<file path="config.mk">
export PLATFORM = asap7
export DESIGN_NAME = time_set_ctrl_flat
export DESIGN_NICKNAME = d
export VERILOG_FILES = /design/src/rtl/time_set_if.sv /design/src/rtl/time_set_ctrl.sv /design/src/flat_wrapper.sv
export SDC_FILE = /design/constraint.sdc
export NUM_CORES = 1
export LEC_CHECK = 0
export ABC_CLOCK_PERIOD_IN_PS = 375
export BUFFER_PORTS_ARGS = -buffer_cell BUFx2_ASAP7_75t_R
export CORE_ASPECT_RATIO = 1.2
export CORE_UTILIZATION = 55
export CORNER = BC
export CTS_CLUSTER_SIZE = 30
export DETAILED_ROUTE_END_ITERATION = 16
export GPL_TIMING_DRIVEN = 0
export PLACE_DENSITY = 0.8
export SETUP_SLACK_MARGIN = 20.0
export SLEW_MARGIN = 10
export SYNTH_ARGS = -nofsm -noshare
export SYNTH_HDL_FRONTEND = slang
export SYNTH_SLANG_ARGS = --single-unit
export TNS_END_PERCENT = 5
</file>
<file path="constraint.sdc">
# times in ps, capacitances in fF
create_clock -name clk -period 375 [get_ports clk]
set_input_delay 75 -clock clk [delete_from_list [all_inputs] [get_ports clk]]
set_output_delay 75 -clock clk [all_outputs]
set_load 5 [all_outputs]
</file>
<file path="src/rtl/time_set_if.sv">
// Front-panel bus between the key debouncer / time counter and the
// time-setting controller. The controller uses the slave modport.
interface time_set_if;
  logic       key_mode;
  logic       key_next;
  logic       key_inc;
  logic       tick_1s;
  logic [3:0] cur_hour_shi, cur_hour_ge, cur_min_shi, cur_min_ge, cur_sec_shi, cur_sec_ge;
  logic       set_time_finish;
  logic [3:0] set_hour_shi, set_hour_ge, set_min_shi, set_min_ge, set_sec_shi, set_sec_ge;
  logic       clock_en;
  logic [3:0] clock_hour_shi, clock_hour_ge, clock_min_shi, clock_min_ge;
  logic [2:0] field_sel;
  logic       in_alarm_edit;

  modport slave (
    input  key_mode, key_next, key_inc, tick_1s,
    input  cur_hour_shi, cur_hour_ge, cur_min_shi, cur_min_ge, cur_sec_shi, cur_sec_ge,
    output set_time_finish,
    output set_hour_shi, set_hour_ge, set_min_shi, set_min_ge, set_sec_shi, set_sec_ge,
    output clock_en, clock_hour_shi, clock_hour_ge, clock_min_shi, clock_min_ge,
    output field_sel, in_alarm_edit
  );

  modport master (
    output key_mode, key_next, key_inc, tick_1s,
    output cur_hour_shi, cur_hour_ge, cur_min_shi, cur_min_ge, cur_sec_shi, cur_sec_ge,
    input  set_time_finish,
    input  set_hour_shi, set_hour_ge, set_min_shi, set_min_ge, set_sec_shi, set_sec_ge,
    input  clock_en, clock_hour_shi, clock_hour_ge, clock_min_shi, clock_min_ge,
    input  field_sel, in_alarm_edit
  );
endinterface

</file>
<file path="src/rtl/time_set_ctrl.sv">
// Time-of-day / alarm setting controller. Three key pulses drive a mode
// FSM that edits BCD time and alarm fields; set_time_finish low makes the
// counter load the edited time. Edit states time out back to RUN.
module time_set_ctrl #(
  parameter int TIMEOUT_S = 10
) (
  input logic        clk,
  input logic        rst,
  time_set_if.slave  bus
);

  typedef enum logic [2:0] {RUN, T_HOUR, T_MIN, T_SEC, A_HOUR, A_MIN} state_t;

  state_t     state, state_nxt;
  logic [7:0] tcnt;
  logic [7:0] set_hour, set_min, set_sec;
  logic [7:0] alm_hour, alm_min;
  logic       alm_en;
  logic [2:0] field_sel_r;
  logic       finish_r;
  logic       alarm_edit_r;
  logic       any_key, do_next, do_inc, timeout_hit;

  // Hour increment: 23 wraps to 00 before the ge==9 carry rule applies.
  function automatic logic [7:0] bcd_inc_hour(input logic [7:0] v);
    if (v == 8'h23)       return 8'h00;
    else if (v[3:0] == 4'd9) return {v[7:4] + 4'd1, 4'd0};
    else                  return {v[7:4], v[3:0] + 4'd1};
  endfunction

  // Minute/second increment: 59 wraps to 00.
  function automatic logic [7:0] bcd_inc_60(input logic [7:0] v);
    if (v == 8'h59)       return 8'h00;
    else if (v[3:0] == 4'd9) return {v[7:4] + 4'd1, 4'd0};
    else                  return {v[7:4], v[3:0] + 4'd1};
  endfunction

  // Strict key priority: mode beats next beats inc.
  assign any_key     = bus.key_mode | bus.key_next | bus.key_inc;
  assign do_next     = bus.key_next & ~bus.key_mode;
  assign do_inc      = bus.key_inc & ~bus.key_mode & ~bus.key_next;
  assign timeout_hit = (state != RUN) && bus.tick_1s && !any_key &&
                       (tcnt == 8'(TIMEOUT_S - 1));

  // State register.
  always_ff @(posedge clk) begin
    if (rst) state <= RUN;
    else     state <= state_nxt;
  end

  // Next-state decode from keys and inactivity timeout.
  always_comb begin
    state_nxt = state;
    if (timeout_hit) begin
      state_nxt = RUN;
    end else if (bus.key_mode) begin
      case (state)
        RUN:                  state_nxt = T_HOUR;
        T_HOUR, T_MIN, T_SEC: state_nxt = A_HOUR;
        default:              state_nxt = RUN;
      endcase
    end else if (do_next) begin
      case (state)
        T_HOUR:  state_nxt = T_MIN;
        T_MIN:   state_nxt = T_SEC;
        T_SEC:   state_nxt = T_HOUR;
        A_HOUR:  state_nxt = A_MIN;
        A_MIN:   state_nxt = A_HOUR;
        default: state_nxt = state;
      endcase
    end
  end

  // Inactivity counter: counts seconds in edit states, cleared by any key.
  always_ff @(posedge clk) begin
    if (rst || state == RUN || any_key || timeout_hit) tcnt <= 8'd0;
    else if (bus.tick_1s)                               tcnt <= tcnt + 8'd1;
  end

  // Time being edited: snapshot of live time on entry, then field increments.
  always_ff @(posedge clk) begin
    if (rst) begin
      set_hour <= 8'h00;
      set_min  <= 8'h00;
      set_sec  <= 8'h00;
    end else if (state == RUN && bus.key_mode) begin
      set_hour <= {bus.cur_hour_shi, bus.cur_hour_ge};
      set_min  <= {bus.cur_min_shi, bus.cur_min_ge};
      set_sec  <= {bus.cur_sec_shi, bus.cur_sec_ge};
    end else if (do_inc) begin
      case (state)
        T_HOUR:  set_hour <= bcd_inc_hour(set_hour);
        T_MIN:   set_min  <= bcd_inc_60(set_min);
        T_SEC:   set_sec  <= bcd_inc_60(set_sec);
        default: ;
      endcase
    end
  end

  // Alarm time and enable; key_inc in RUN toggles the enable.
  always_ff @(posedge clk) begin
    if (rst) begin
      alm_en   <= 1'b0;
      alm_hour <= 8'h07;
      alm_min  <= 8'h00;
    end else if (do_inc) begin
      case (state)
        RUN:     alm_en   <= ~alm_en;
        A_HOUR:  alm_hour <= bcd_inc_hour(alm_hour);
        A_MIN:   alm_min  <= bcd_inc_60(alm_min);
        default: ;
      endcase
    end
  end

  // Registered mode outputs decoded from the state being entered.
  always_ff @(posedge clk) begin
    if (rst) begin
      field_sel_r  <= 3'b000;
      finish_r     <= 1'b1;
      alarm_edit_r <= 1'b0;
    end else begin
      case (state_nxt)
        T_HOUR, A_HOUR: field_sel_r <= 3'b100;
        T_MIN, A_MIN:   field_sel_r <= 3'b010;
        T_SEC:          field_sel_r <= 3'b001;
        default:        field_sel_r <= 3'b000;
      endcase
      finish_r     <= !(state_nxt == T_HOUR || state_nxt == T_MIN || state_nxt == T_SEC);
      alarm_edit_r <= (state_nxt == A_HOUR || state_nxt == A_MIN);
    end
  end

  assign bus.set_time_finish = finish_r;
  assign bus.set_hour_shi    = set_hour[7:4];
  assign bus.set_hour_ge     = set_hour[3:0];
  assign bus.set_min_shi     = set_min[7:4];
  assign bus.set_min_ge      = set_min[3:0];
  assign bus.set_sec_shi     = set_sec[7:4];
  assign bus.set_sec_ge      = set_sec[3:0];
  assign bus.clock_en        = alm_en;
  assign bus.clock_hour_shi  = alm_hour[7:4];
  assign bus.clock_hour_ge   = alm_hour[3:0];
  assign bus.clock_min_shi   = alm_min[7:4];
  assign bus.clock_min_ge    = alm_min[3:0];
  assign bus.field_sel       = field_sel_r;
  assign bus.in_alarm_edit   = alarm_edit_r;

endmodule

</file>
<file path="src/flat_wrapper.sv">
// flat-port wrapper written by rule: the top's interface ports become plain ports
module time_set_ctrl_flat 
#(
  parameter int TIMEOUT_S = 10
)
  (clk, rst, bus_key_mode, bus_key_next, bus_key_inc, bus_tick_1s, bus_cur_hour_shi, bus_cur_hour_ge, bus_cur_min_shi, bus_cur_min_ge, bus_cur_sec_shi, bus_cur_sec_ge, bus_set_time_finish, bus_set_hour_shi, bus_set_hour_ge, bus_set_min_shi, bus_set_min_ge, bus_set_sec_shi, bus_set_sec_ge, bus_clock_en, bus_clock_hour_shi, bus_clock_hour_ge, bus_clock_min_shi, bus_clock_min_ge, bus_field_sel, bus_in_alarm_edit);
  time_set_if bus_i ();
  input logic clk;
  input logic rst;
  input wire logic [$bits(bus_i.key_mode)-1:0] bus_key_mode;
  input wire logic [$bits(bus_i.key_next)-1:0] bus_key_next;
  input wire logic [$bits(bus_i.key_inc)-1:0] bus_key_inc;
  input wire logic [$bits(bus_i.tick_1s)-1:0] bus_tick_1s;
  input wire logic [$bits(bus_i.cur_hour_shi)-1:0] bus_cur_hour_shi;
  input wire logic [$bits(bus_i.cur_hour_ge)-1:0] bus_cur_hour_ge;
  input wire logic [$bits(bus_i.cur_min_shi)-1:0] bus_cur_min_shi;
  input wire logic [$bits(bus_i.cur_min_ge)-1:0] bus_cur_min_ge;
  input wire logic [$bits(bus_i.cur_sec_shi)-1:0] bus_cur_sec_shi;
  input wire logic [$bits(bus_i.cur_sec_ge)-1:0] bus_cur_sec_ge;
  output wire logic [$bits(bus_i.set_time_finish)-1:0] bus_set_time_finish;
  output wire logic [$bits(bus_i.set_hour_shi)-1:0] bus_set_hour_shi;
  output wire logic [$bits(bus_i.set_hour_ge)-1:0] bus_set_hour_ge;
  output wire logic [$bits(bus_i.set_min_shi)-1:0] bus_set_min_shi;
  output wire logic [$bits(bus_i.set_min_ge)-1:0] bus_set_min_ge;
  output wire logic [$bits(bus_i.set_sec_shi)-1:0] bus_set_sec_shi;
  output wire logic [$bits(bus_i.set_sec_ge)-1:0] bus_set_sec_ge;
  output wire logic [$bits(bus_i.clock_en)-1:0] bus_clock_en;
  output wire logic [$bits(bus_i.clock_hour_shi)-1:0] bus_clock_hour_shi;
  output wire logic [$bits(bus_i.clock_hour_ge)-1:0] bus_clock_hour_ge;
  output wire logic [$bits(bus_i.clock_min_shi)-1:0] bus_clock_min_shi;
  output wire logic [$bits(bus_i.clock_min_ge)-1:0] bus_clock_min_ge;
  output wire logic [$bits(bus_i.field_sel)-1:0] bus_field_sel;
  output wire logic [$bits(bus_i.in_alarm_edit)-1:0] bus_in_alarm_edit;
  assign bus_i.key_mode = bus_key_mode;
  assign bus_i.key_next = bus_key_next;
  assign bus_i.key_inc = bus_key_inc;
  assign bus_i.tick_1s = bus_tick_1s;
  assign bus_i.cur_hour_shi = bus_cur_hour_shi;
  assign bus_i.cur_hour_ge = bus_cur_hour_ge;
  assign bus_i.cur_min_shi = bus_cur_min_shi;
  assign bus_i.cur_min_ge = bus_cur_min_ge;
  assign bus_i.cur_sec_shi = bus_cur_sec_shi;
  assign bus_i.cur_sec_ge = bus_cur_sec_ge;
  assign bus_set_time_finish = bus_i.set_time_finish;
  assign bus_set_hour_shi = bus_i.set_hour_shi;
  assign bus_set_hour_ge = bus_i.set_hour_ge;
  assign bus_set_min_shi = bus_i.set_min_shi;
  assign bus_set_min_ge = bus_i.set_min_ge;
  assign bus_set_sec_shi = bus_i.set_sec_shi;
  assign bus_set_sec_ge = bus_i.set_sec_ge;
  assign bus_clock_en = bus_i.clock_en;
  assign bus_clock_hour_shi = bus_i.clock_hour_shi;
  assign bus_clock_hour_ge = bus_i.clock_hour_ge;
  assign bus_clock_min_shi = bus_i.clock_min_shi;
  assign bus_clock_min_ge = bus_i.clock_min_ge;
  assign bus_field_sel = bus_i.field_sel;
  assign bus_in_alarm_edit = bus_i.in_alarm_edit;
  time_set_ctrl #(.TIMEOUT_S(TIMEOUT_S)) u_core (.clk(clk), .rst(rst), .bus(bus_i));
endmodule
</file>
### Word level (Yosys, flattened, before mapping)

Index checks and enable logic that the tools add are counted.

| operators by class | value |
|---|---|
| bitwise gates (word level) | 8 |
| reductions and logical operators | 37 |
| equality and inequality tests | 21 |
| add/sub/neg operators | 11 |
| multiplexer cells | 25 |

Operators with widths:

| cell | number |
|---|---|
| 8-bit two-way mux | 19 |
| 4-bit by 1-bit adder with 4-bit output, second input constant | 10 |
| 8-bit by 7-bit == test with 1-bit output, second input constant | 3 |
| 4-bit == test, second input constant | 5 |
| 8-bit by 6-bit == test with 1-bit output, second input constant | 2 |
| 3-bit case mux with 5 select lines | 1 |
| 3-bit AND reduction | 5 |
| 3-bit by 2-bit == test with 1-bit output, second input constant | 4 |
| 3-bit == test, second input constant | 4 |
| 2-bit AND reduction | 6 |
| 2-bit nonzero test | 6 |
| 3-bit nonzero test | 4 |
| 3-bit two-way mux | 3 |
| 3-bit case mux with 3 select lines | 1 |
| 8-bit by 1-bit adder with 8-bit output, second input constant | 1 |
| 8-bit by 4-bit == test with 1-bit output, second input constant | 1 |
| 3-bit by 1-bit == test with 1-bit output, second input constant | 2 |
| 1-bit logical OR | 6 |
| 3-bit case mux with 2 select lines | 1 |
| 1-bit logical AND | 4 |
| 2-bit OR reduction | 2 |
| 1-bit bitwise AND | 3 |
| 3-bit logical NOT | 1 |
| 1-bit inverter | 3 |
| other kinds (3) | 5 |

| storage, ports and cells | value |
|---|---|
| register bits after elaboration | 57 |
| bits of input ports | 30 |
| word-level logic and storage cells | 118 |
| output and inout bits | 46 |

### Logic depth before layout (Yosys ltp)

Gate-level depths: netlist of the first run.

| depth | value |
|---|---|
| depth in word-level cells | 10 |
| mapped depth | 8 |
| depth with buffers taken out | 5 |

### Worst setup path before layout of the first run

Ideal clock, no wire load.

| timing path | value |
|---|---|
| path type | input to register |
| start | input bus_key_mode |
| end | register u_core.alm_hour[7] |
| required time | 359.8 ps |
| data arrival time | 242.4 ps |
| stages | 7 |
| setup slack | 117.4 ps |
| library setup time | 15.2 ps |
| path buffers | 2 |
| cells stage by stage | BUFx6f OR2x2 BUFx6f OR5x1 OR5x1 OAI21x1 AND3x2 |

| between the ends | value |
|---|---|
| word-level cells in the longest chain between the ends | 4 |

RTL lines:

| element | RTL line | text |
|---|---|---|
| from (decl) | flat_wrapper.sv:10 | `input wire logic [$bits(bus_i.key_mode)-1:0] bus_key_mode;` |
| 1-bit inverter | time_set_ctrl.sv:41 | `assign do_inc = bus.key_inc & ~bus.key_mode & ~bus.key_next;` |
| 1-bit bitwise AND (2 in a row) | time_set_ctrl.sv:41 |  |
| 3-bit AND reduction (no source line) | - |  |
| to (signal assigned) | time_set_ctrl.sv:109 | `A_HOUR: alm_hour <= bcd_inc_hour(alm_hour);` |
| to (decl) | time_set_ctrl.sv:17 | `logic [7:0] alm_hour, alm_min;` |

No other way between the ends.
A chain may end at the register's enable or synchronous reset.

### Final worst setup path of the first run

| timing path | value |
|---|---|
| start | register u_core.state[1] |
| end | register u_core.set_min[3] |

| between the ends | value |
|---|---|
| word-level cells in the longest chain between the ends | 4 |
| elaborated cells between the ends (all ways) | 7 |
| those cells by class | 1 x eq/ne; 1 x mux; 5 x reduce/logical |

RTL lines:

| element | RTL line | text |
|---|---|---|
| from (decl) | time_set_ctrl.sv:14 | `state_t state, state_nxt;` |
| from (signal assigned) | time_set_ctrl.sv:48 | `else state <= state_nxt;` |
| 3-bit logical NOT | time_set_ctrl.sv:86 | `end else if (state == RUN && bus.key_mode) begin` |
| 1-bit logical AND | time_set_ctrl.sv:86 |  |
| 2-bit nonzero test (no source line) | - |  |
| 2-bit AND reduction (no source line) | - |  |
| to (signal assigned) | time_set_ctrl.sv:88 | `set_min <= {bus.cur_min_shi, bus.cur_min_ge};` |
| to (signal assigned) | time_set_ctrl.sv:93 | `T_MIN: set_min <= bcd_inc_60(set_min);` |
| to (decl) | time_set_ctrl.sv:16 | `logic [7:0] set_hour, set_min, set_sec;` |

Several ways; a longest one is shown, not always the timed one.

==> summary.md, run 1 <==
| Metric | Value |
|---|---|
| Worst Skew | `3.78 ps` |
| Slew at the pin with the worst max-slew slack | `~52 ps` |
| Leak | `36.8 nW` |
| Area of the mapped netlist | `50.1 um2` |
| Ys Warns | `1` |
| Hold/Removal Path Class | `primary input to flop` |
| Worst path arrival time | `between 200 and 300 ps` |
| Total grt overflow | `0` |
| Antenna Cells | `0` |
| Top cell type's share of synthesized area | `0.332` |
| H-tree depth | `3` |
| Area leader, netlist | `DFFHQNx1` |
| Sequential share of the synthesized area | `0.332` |
| Clock root cell | `BUFx2` |
| RePlAce Congestion | `about 0.56` |
| Non-filler cells, final | `between 500 and 600` |
| Post-layout min period | `between 200 and 250 ps` |
| Max frequency | `4350 MHz` |
| Post-route ant nets | `0` |
| Post-Synthesis Cells | `about 420` |
| Final Hold Slack | `~44 ps` |
| IO Pins | `76` |
| Final setup vio count | `0` |
| Worst slew margin | `0.837` |
| Deepest clock path buffer count | `2` |
| Vias in the first global route | `3931` |
| Via count | `just over 4000` |
| Pwr Total | `roughly 550 uW` |
| Flops & latches, synth | `57` |
| Cts repair resizes | `0` |
| IO buf count | `74` |
| Worst-path clk slew | `23 ps` |
| Max-cap check violation count | `0` |
| First-pass GRT wire length | `1.72 mm` |
| Slowest stage delay, CP | `roughly 43 ps` |
| Worst setup EP type | `flop` |
| Critical path required time | `between 400 and 500 ps` |
| Die area | `~130 um2` |
| Ys async rst share | `0` |
| Final net count | `536` |
| Worst Path Max Fanout | `10` |
| Die width | `between 10 and 15 um` |
| CP max stage cell | `DFFHQNx1` |
| Syn avg cell area | `0.119 um2` |
| Ys flop type | `DFFHQNx1` |
| Place WS | `approximately 100 ps` |
| Site row count | `38` |
| DP Area | `just under 60 um2` |
| Initial Utilization | `0.565` |
| Final setup margin | `around 140 ps` |
| 1st-iter DRT viols | `84` |
| Die height | `~12 um` |
| Worst path bufs/invs | `4` |
| Crit path kind | `flop to flop` |
| Remaining DRCs | `0` |
| Top delay family on crit path | `buffers and inverters` |
| Crit-path cells | `BUFx2 -> AND4x1 -> BUFx2 -> BUFx2 -> BUFx2 -> AOI211x1 -> AOI211x1` |
| Post-layout util | `0.668` |
| IR drop worst, VDD | `around 2.5 mV` |
| Final Max Slew Viols | `0` |
| CTS Sinks | `57` |
| Post-Route WL | `1.06 mm` |
| Pwr dens | `~9400 nW/um2` |
| Share of cells above drive strength 1 | `0.358` |
| RSZ-0062 raised after global routing | `false` |
| Crit-path most repeated cell | `BUFx2` |
| Finished Cell Area | `approximately 59 um2` |
| Final hold vios | `0` |
| Final setup TNS | `0 ps` |
| Inst Count DP | `571` |
| Num CTS Buffers | `9` |
| Vias per cell | `about 7` |
| Pin count of the biggest net entering global routing | `11` |
| CP startpoint kind | `flop` |
| DP Wirelength | `~820 um` |
| # Post-CTS Setup Buffers | `0` |
| Worst skew pair latency | `45 ps` |
| Synth area leaders | `DFFHQNx1 33%, NAND2x1 5.9%, INVx1 5.5%` |
| Drt first pass iters | `3` |
| Result of the run | `finished clean` |
| DR WL/cell | `1.81 um` |
| CTS tree | `done` |
| Post-CTS Hold Buffers | `0` |
| Syn_nets | `451` |
| Final cycle utilization of the critical path | `0.614` |
| Gr usage total | `0.100` |
| Post-synthesis cell type count | `34` |
| Layout area overhead | `18.3%` |
| Core Box Area | `88.6 um2` |
-- routing by layer --
metal | global-route usage | wire length, um | vias up
M7 | 0 | 0 | -
M6 | 0 | 0 | 0
M5 | 0.0475 | 52 | 0
M4 | 0.0295 | 105 | 60
M3 | 0.205 | 521 | 277
M2 | 0.207 | 380 | 2134
M1 | - | - | 1643
-- final timing paths --
path,startpoint,slack (ps),endpoint,depth (start not counted)
max,u_core.state[1],145,u_core.set_min[3],7
min reg2reg,u_core.tcnt[2],48,u_core.tcnt[2],2
max reg2reg,u_core.state[1],145,u_core.set_min[3],7
min,bus_cur_sec_shi[1],44,u_core.set_sec[5],3
-- power breakdown --
group | internal [mW] | switching [mW] | total, mW
combinational | 0.0558 | 0.0747 | 0.130
sequential | 0.243 | 0.0107 | 0.254
clock | 0.0852 | 0.0855 | 0.171
-- synthesized netlist by cell type (9+ instances only) --
cell type and count:
AND2x2 20, XNOR2x2 9, AND3x1 24, AND5x1 9, OA211x2 14, NOR2x1 17
OA21x2 17, OR4x1 22, AOI21x1 11, AO21x1 25, OR3x1 26, INVx1 63
DFFHQNx1 57, BUFx2 17, NAND2x1 34
-- worst min-delay path, cell delays in order --
cell      delay, ps
BUFx2            10
INVx1             6
AOI211x1         11
-- placed cells by master, fill, tap and decap left out, types with 3 or more instances in the layout --
cell type,n
AND2x2,20
AND3x1,24
AND4x1,7
AND5x1,9
AO21x1,25
AO221x1,3
AOI211x1,4
AOI21x1,11
BUFx2,103
DFFHQNx1,57
INVx1,63
NAND2x1,34
NOR2x1,17
NOR3x1,4
OA211x2,14
OA21x2,17
OAI21x1,6
OR2x2,8
OR3x1,26
OR4x1,22
OR5x1,8
XNOR2x2,9
-- sequential cells by signal, indices dropped and copies added (netlist names) --
name	flops
u_core.set_sec	8
u_core.bus.clock_en	1
u_core.set_min	8
u_core.state	3
u_core.tcnt	8
u_core.set_hour	8
u_core.alm_min	8
u_core.bus.field_sel	3
u_core.bus.in_alarm_edit	1
u_core.alm_hour	8
u_core.bus.set_time_finish	1
-- area by class of cell --
cell class                 instances  area, um2
fill                             510       29.4
multi-input combinational        281       29.1
sequential                        57       16.6
timing repair buffer              74       5.39
inverter                          63       2.76
tap                               76       2.22
buffer                            20       1.62
clock buffer                      15       1.46
clock inverter                     1     0.0729
-- logic make-up after synthesis --
group / after synthesis / share of synthesized area
simple gates: 181 / 0.342
compound gates: 89 / 0.203
buf+inv: 83 / 0.0873
flops: 57 / 0.332
xor+xnor: 11 / 0.0355
(Power assumes the default switching activity.)
==> run 2: changes to the inputs <==
--- a/config.mk
+++ b/config.mk
@@ -5,15 +5,16 @@
 export SDC_FILE = /design/constraint.sdc
 export NUM_CORES = 1
 export LEC_CHECK = 0
-export ABC_CLOCK_PERIOD_IN_PS = 375
+export ABC_AREA = 1
+export ABC_CLOCK_PERIOD_IN_PS = 190
 export BUFFER_PORTS_ARGS = -buffer_cell BUFx2_ASAP7_75t_R
 export CORE_ASPECT_RATIO = 1.2
-export CORE_UTILIZATION = 55
+export CORE_UTILIZATION = 51
 export CORNER = BC
 export CTS_CLUSTER_SIZE = 30
 export DETAILED_ROUTE_END_ITERATION = 16
 export GPL_TIMING_DRIVEN = 0
-export PLACE_DENSITY = 0.8
+export PLACE_DENSITY = 0.78
 export SETUP_SLACK_MARGIN = 20.0
 export SLEW_MARGIN = 10
 export SYNTH_ARGS = -nofsm -noshare
==> constraint.sdc (replaced) <==
# times in ps, capacitances in fF
create_clock -name clk -period 190 [get_ports clk]
set_input_delay 38 -clock clk [delete_from_list [all_inputs] [get_ports clk]]
set_output_delay 38 -clock clk [all_outputs]
set_load 5 [all_outputs]
==> summary.md, run 2 <==
| Metric | Value |
|---|---|
| 1st-iter DRT viols | `78 (-7.1%)` |
| DP Area | `61.0 um2 (+5.8%)` |
| DP Wirelength | `821 um (+0.48%)` |
| Critical path required time | `223 ps (-186 ps)` |
| Worst path arrival time | `221 ps (-43 ps)` |
| Finished Cell Area | `67.2 um2 (+14%)` |
| Num CTS Buffers | `9 (unchanged)` |
| Post-route ant nets | `0 (unchanged)` |
| Most common cell in the netlist | `INVx1` |
| Syn_nets | `479 (+6.2%)` |
| Most common cell after layout, fill and taps aside | `BUFx2` |
| Synth area leaders | `DFFHQNx1 31%, NAND2x1 8.7%, AOI21x1 7.7%` |
| Ys async rst share | `0 (unchanged)` |
| M2 wire length | `379 um (-0.26%)` |
| Share of cells above drive strength 1 | `0.408 (+0.0494)` |
| Core Box Area | `103 um2 (+16%)` |
| Worst Path Max Fanout | `8 (-2)` |
| First-pass GRT wire length | `1.73 mm (+0.99%)` |
| Worst setup EP type | `flop` |
| Slowest stage delay, CP | `54 ps (+11 ps)` |
| Switching share of power | `0.282 (-0.0255)` |
| Final Hold Slack | `7.23 ps (-36.6 ps)` |
| Post-CTS Hold Buffers | `0 (unchanged)` |
| Gr usage total | `0.0891 (-0.0111)` |
| Total grt overflow | `0 (unchanged)` |
| Syn avg cell area | `0.118 um2 (-0.39%)` |
| Crit path kind | `flop to flop` |
| Clock power share | `0.394 (+0.086)` |
| Die height | `13.2 um (+5.9%)` |
| Reg2reg end | `u_core.set_hour[6]` |
| Result of the run | `finished clean` |
| Worst skew pair latency | `46 ps (about the same)` |
| FILL cells | `542 (+6.3%)` |
| Drt first pass iters | `4 (+1)` |
| Post-synth top cells | `73 x INVx1, 57 x DFFHQNx1, 53 x NAND2x1, 37 x NOR2x1, 35 x AOI21x1` |
| Final setup margin | `2.37 ps (-143 ps)` |
| IR drop worst, VDD | `11.1 mV (+340%)` |
| Internal Power | `1.02 mW (+170%)` |
| CTS Sinks | `57 (unchanged)` |
| Place WS | `-14.0 ps (-118 ps)` |
| Final net count | `582 (+8.6%)` |
| Site row count | `41 (+7.9%)` |
| Final cycle utilization of the critical path | `0.988 (+0.374)` |
| Post-synthesis cell type count | `35 (+2.9%)` |
| H-tree depth | `3 (unchanged)` |
| RSZ-0062 raised after global routing | `true` |
| Routed wl M4 | `93 um (-11%)` |
| Hold/Removal Path Class | `primary input to flop` |
| Worst r2r src | `u_core.state[0]` |
| RePlAce Congestion | `0.565 (+0.62%)` |
| M3 usage | `0.178 (-0.0271)` |
| CP Launch Point | `u_core.state[0]` |
| Max-cap check violation count | `0 (unchanged)` |
| Ys flop type | `DFFHQNx1` |
| Worst Skew | `3.32 ps (-0.464 ps)` |
| Leak | `44.4 nW (+21%)` |
| CP endpoint | `u_core.set_hour[6]` |
| Die area | `149 um2 (+12%)` |
| Sequential share of the synthesized area | `0.312 (-0.0195)` |
| Top delay family on crit path | `simple AND/OR/NAND/NOR gates` |
| R2R depth | `7 (unchanged)` |
| CP max stage cell | `DFFHQNx2` |
| Most Used Layer, Global Route | `M2` |
| Post-Route WL | `1.07 mm (+0.47%)` |
| Antenna Cells | `0 (unchanged)` |
| Pin count of the biggest net entering global routing | `11 (unchanged)` |
| Deepest clock path buffer count | `2 (unchanged)` |
| Vias per cell | `6.42 (-8.5%)` |
| Sequential Power Share | `0.362 (-0.095)` |
| Area leader, netlist | `DFFHQNx1` |
| Flops & latches, synth | `57 (unchanged)` |
| Initial Utilization | `0.517 (-0.0475)` |
| Critical Path Stages | `7 (unchanged)` |
| Vias in the first global route | `4036 (+2.7%)` |
| CP startpoint kind | `flop` |
| M4 capacity usage during global routing | `0.0350 (+0.00554)` |
| Final hold vios | `0 (unchanged)` |
| Final setup vio count | `0 (unchanged)` |
| Top cell type's share of synthesized area | `0.312 (-0.0195)` |
| Area of the mapped netlist | `53.2 um2 (+6.2%)` |
| Max frequency | `5330 MHz (+23%)` |
| Ys Warns | `1 (unchanged)` |
| DR WL/cell | `1.67 um (-7.7%)` |
| Final Max Slew Viols | `0 (unchanged)` |
| IO Pins | `76 (unchanged)` |
| Via count | `4100 (-0.34%)` |
| CTS tree | `done` |
| IO buf count | `74 (unchanged)` |
| Clock root cell | `BUFx4` |
| R2r setup slk | `2 ps (-143 ps)` |
| Die width | `11.3 um (+5.7%)` |
| Non-filler cells, final | `639 (+8.9%)` |
| Worst-path clk slew | `16 ps (-7 ps)` |
| Most frequent cells in the layout | `58 x BUFx2, 50 x NAND2x1, 49 x INVx1` |
| Switch Pwr | `403 uW (+140%)` |
| Crit-path cells | `INVx3 -> AND3x4 -> AND2x4 -> NOR2x2 -> AOI21x1 -> NOR2x1 -> AOI211x1` |
| Worst path bufs/invs | `1 (-3)` |
| DR WL M3 | `542 um (+4.0%)` |
| Post-layout min period | `188 ps (-42.4 ps)` |
| GR Layer Usage M2 | `0.185 (-0.0214)` |
| Inst Count DP | `605 (+6.0%)` |
| Worst slew margin | `0.784 (-0.0529)` |
| Layout area overhead | `26.4%` |
| Comb power frac | `0.245 (+0.010)` |
| Remaining DRCs | `0 (unchanged)` |
| Post-Synthesis Cells | `449 (+6.7%)` |
| Pwr dens | `21200 nW/um2 (+130%)` |
| Slew at the pin with the worst max-slew slack | `69.2 ps (+16.9 ps)` |
==> run 2: per-layer routing <==
layer,up-vias,share of wire
M7,-,0
M6,0,0
M5,0,0.047
M4,57,0.087
M3,195,0.51
M2,2170,0.36
M1,1678,-
==> run 2: final cells by class <==
cell class / instances / area (um2) / share of cell area
multi-input cells: 300 / 32.4 / 0.481
flip-flops and latches: 57 / 16.8 / 0.249
repair buffers: 92 / 7.84 / 0.117
inverters: 80 / 4.02 / 0.0598
clock buffers: 16 / 2.73 / 0.0405
well taps: 82 / 2.39 / 0.0356
plain buffers: 12 / 1.14 / 0.0169
==> run 2: how the worst min path moves through the flow <==
stage | cells after the start | slack (ps) | to | startpoint
after floorplan | 1 | 39 | u_core.set_sec[2] | u_core.set_sec[2]
after global placement | 1 | 41 | u_core.set_sec[2] | u_core.set_sec[2]
after detailed placement | 1 | 41 | u_core.set_sec[2] | u_core.set_sec[2]
after CTS | 3 | 5 | u_core.set_hour[2] | bus_cur_hour_ge[2]
after global routing | 3 | 5 | u_core.set_hour[2] | bus_cur_hour_ge[2]
final | 3 | 7 | u_core.set_min[6] | bus_cur_min_shi[2]
==> run 2: tightest hold or removal path, stage by stage <==
cell     delay, ps
BUFx2           11
AOI22x1          8
AOI21x1          7
==> run 2: per-stage QoR <==
step | total power [mW] | utilization | TNS [ps]
floorplan | 0.781 | - | 0
global placement | 0.841 | 0.594 | -202
detailed placement | 0.843 | 0.594 | -230
CTS | 1.41 | 0.633 | 0
global route | 1.46 | 0.654 | -12.5
finish | 1.43 | 0.654 | 0
==> run 2: timing repair <==
| action | 4_1_cts | 5_1_grt |
|---|---|---|
| setup buffers | 13 | 5 |
| gates cloned | 0 | 0 |
| resized for setup | 3 | 80 |
| endpoints found under the hold margin | 0 | 0 |
| setup endpoints to repair | 55 | 74 |
| pin swaps | 4 | 15 |
==> run 2: logic make-up (layout without fill, tap and decap cells) <==
kind of cell / count (synthesis) / count (layout) / synth area share
and+or+nand+nor: 168 / 168 / 0.303
AOI/OAI and AO/OA: 117 / 117 / 0.252
buffers and inverters: 92 / 200 / 0.0877
DFF: 57 / 57 / 0.312
xor gates and xnor gates: 15 / 15 / 0.0452
==> run 2: power by group through the flow <==
| stage | logic [mW] | clock network [mW] | registers (mW) |
|---|---|---|---|
| 2_1_floorplan | 0.255 | 0 | 0.525 |
| 3_3_place_gp | 0.313 | 0 | 0.528 |
| 3_5_place_dp | 0.315 | 0 | 0.528 |
| 4_1_cts | 0.332 | 0.565 | 0.513 |
| 5_1_grt | 0.363 | 0.579 | 0.517 |
| 6_report | 0.349 | 0.561 | 0.516 |
==> run 3: changes to the inputs <==
--- a/config.mk
+++ b/config.mk
@@ -15,6 +15,7 @@
 export DETAILED_ROUTE_END_ITERATION = 16
 export GPL_TIMING_DRIVEN = 0
 export PLACE_DENSITY = 0.78
+export REMOVE_ABC_BUFFERS = 1
 export SETUP_SLACK_MARGIN = 20.0
 export SLEW_MARGIN = 10
 export SYNTH_ARGS = -nofsm -noshare
==> summary.md, run 3 (synthesis gave the netlist of run 2 again) <==
| Metric | Value |
|---|---|
| Leak | `43.7 nW (-1.5%)` |
| Slew at the pin with the worst max-slew slack | `90.7 ps (+21.5 ps)` |
| Final setup TNS | `0 ps (unchanged)` |
| Vias in the first global route | `3983 (-1.3%)` |
| Max frequency | `5310 MHz (-0.39%)` |
| Num CTS Buffers | `9 (unchanged)` |
| Final setup margin | `1.63 ps (-0.744 ps)` |
| M2 wire length | `372 um (-1.8%)` |
| RSZ-0062 raised after global routing | `true` |
| Gr usage total | `0.0850 (-0.00405)` |
| CTS tree | `done` |
| Core Box Area | `103 um2 (unchanged)` |
| Worst-path clk slew | `15 ps (about the same)` |
| Worst path arrival time | `220 ps (about the same)` |
| Result of the run | `finished clean` |
| Post-Route WL | `1.05 mm (-1.6%)` |
| DP Wirelength | `750 um (-8.7%)` |
| Post-layout min period | `188 ps (+0.744 ps)` |
| Most frequent cells in the layout | `68 x BUFx2, 55 x INVx1, 51 x DFFHQNx1` |
| DR WL M3 | `538 um (-0.74%)` |
| Place WS | `-120 ps (-106 ps)` |
| Worst path bufs/invs | `4 (+3)` |
| CTS Sinks | `57 (unchanged)` |
| Crit-path cells | `BUFx6f -> BUFx3 -> AND3x4 -> AND2x4 -> NOR2x2 -> BUFx3 -> BUFx3 -> AO21x1 -> NAND2x1 -> AOI21x1` |
| Pin count of the biggest net entering global routing | `26 (+15)` |
| DR WL/cell | `1.62 um (-2.7%)` |
| Layout area overhead | `25.8%` |
| Deepest clock path buffer count | `2 (unchanged)` |
| IO Pins | `76 (unchanged)` |
| 1st-iter DRT viols | `58 (-26%)` |
| Final hold vios | `0 (unchanged)` |
| Critical path required time | `222 ps (about the same)` |
| Top delay family on crit path | `buffers and inverters` |
| Remaining DRCs | `0 (unchanged)` |
| Crit-path most repeated cell | `BUFx3` |
| Post-route ant nets | `0 (unchanged)` |
| Crit path kind | `flop to flop` |
| Die area | `149 um2 (unchanged)` |
| Site row count | `41 (unchanged)` |
| FILL cells | `578 (+6.6%)` |
| Worst Skew | `2.42 ps (-0.901 ps)` |
| Most common cell after layout, fill and taps aside | `BUFx2` |
| Post-CTS Hold Buffers | `0 (unchanged)` |
| Worst setup EP type | `flop` |
| Worst skew pair latency | `45 ps (-2 ps)` |
| Total grt overflow | `0 (unchanged)` |
| Via count | `4090 (-0.24%)` |
| Pwr dens | `18200 nW/um2 (-14%)` |
| Clock root cell | `BUFx4` |
| IR drop worst, VDD | `5.57 mV (-50%)` |
| Post-layout util | `0.651 (-0.00298)` |
| Drt first pass iters | `3 (-1)` |
| H-tree depth | `3 (unchanged)` |
| IO buf count | `75 (+1.4%)` |
| Initial Utilization | `0.517 (unchanged)` |
| Antenna Cells | `0 (unchanged)` |
| Slowest stage delay, CP | `48 ps (-6 ps)` |
| Die width | `11.3 um (unchanged)` |
| Final net count | `591 (+1.5%)` |
| Max-cap check violation count | `0 (unchanged)` |
| Worst slew margin | `0.717 (-0.0672)` |
| Final Max Slew Viols | `0 (unchanged)` |
| Final Hold Slack | `7.68 ps (+0.457 ps)` |
| Routed wl M4 | `96 um (+3.2%)` |
| Die height | `13.2 um (unchanged)` |
| Final setup vio count | `0 (unchanged)` |
| Vias per cell | `6.33 (-1.3%)` |
| Hold/Removal Path Class | `primary input to flop` |
| RePlAce Congestion | `0.540 (-4.5%)` |
| Worst Path Max Fanout | `3 (-5)` |
| CP startpoint kind | `flop` |
| First-pass GRT wire length | `1.67 mm (-3.8%)` |
| Share of cells above drive strength 1 | `0.402 (-0.00506)` |
| CP max stage cell | `DFFHQNx2` |
| Final cycle utilization of the critical path | `0.991 (+0.00391)` |
[run 3: cell count changes in the layout (fill, tap and decap cells not counted), moves of 4 or more]
cell / delta
BUFx2: +10
INVx2: -9
DFFHQNx1: +4
DFFHQNx2: -4
INVx1: +6
[run 3: worst min-delay path, delay by kind of cell]
family	cells	cell delay, ps
compound gates	2	15
buf+inv	1	11
[run 3: area by class of cell]
cell class	count	area, um2	area share
timing repair buffer	111	9.56	0.143
timing repair inverter	1	0.0875	0.00131
multi-input combinational	301	32.7	0.488
clock buffer	14	1.44	0.0216
sequential	57	16.7	0.250
tap	82	2.39	0.0357
inverter	80	4.07	0.0608
[run 3: repair_timing]
item | in CTS | in global routing
endpoints found under the setup margin | 69 | 78
hold endpoints to repair | 0 | 0
pin swaps | 7 | 25
gates resized for setup | 12 | 55
gates cloned | 1 | 2
setup buffers | 21 | 14
[run 3: metrics by stage]
stage	cell area (um2)	std cells	total power, mW
after global routing	66.9	646	1.25
final	66.9	646	1.22
after floorplan	52.2	437	0.770
after global placement	60.0	594	0.835
after detailed placement	60.0	594	0.838
after CTS	63.9	630	1.19
[run 3: final timing paths]
path / slack [ps] / end / startpoint / cells after the start
max: 2 / u_core.set_hour[2] / u_core.state[2] / 10
max reg2reg: 2 / u_core.set_hour[2] / u_core.state[2] / 10
min reg2reg: 42 / u_core.set_sec[2] / u_core.set_sec[2] / 1
min: 8 / u_core.set_min[5] / bus_cur_min_shi[1] / 3
[run 3: where the power goes]
part	total [mW]	switching, mW	internal (mW)	leakage [nW]
clock	0.330	0.156	0.174	1.09
sequential	0.516	0.0268	0.489	9.43
combinational	0.371	0.205	0.167	33.2
[run 3: per-layer routing]
metal  global-route usage  up-vias  part of all wire
M1                      -     1695                 -
M2                  0.172     2174              0.35
M3                  0.177      173              0.51
M4                 0.0350       48             0.092
M5                 0.0311        0             0.039
M6                      0        0                 0
M7                      0        -                 0
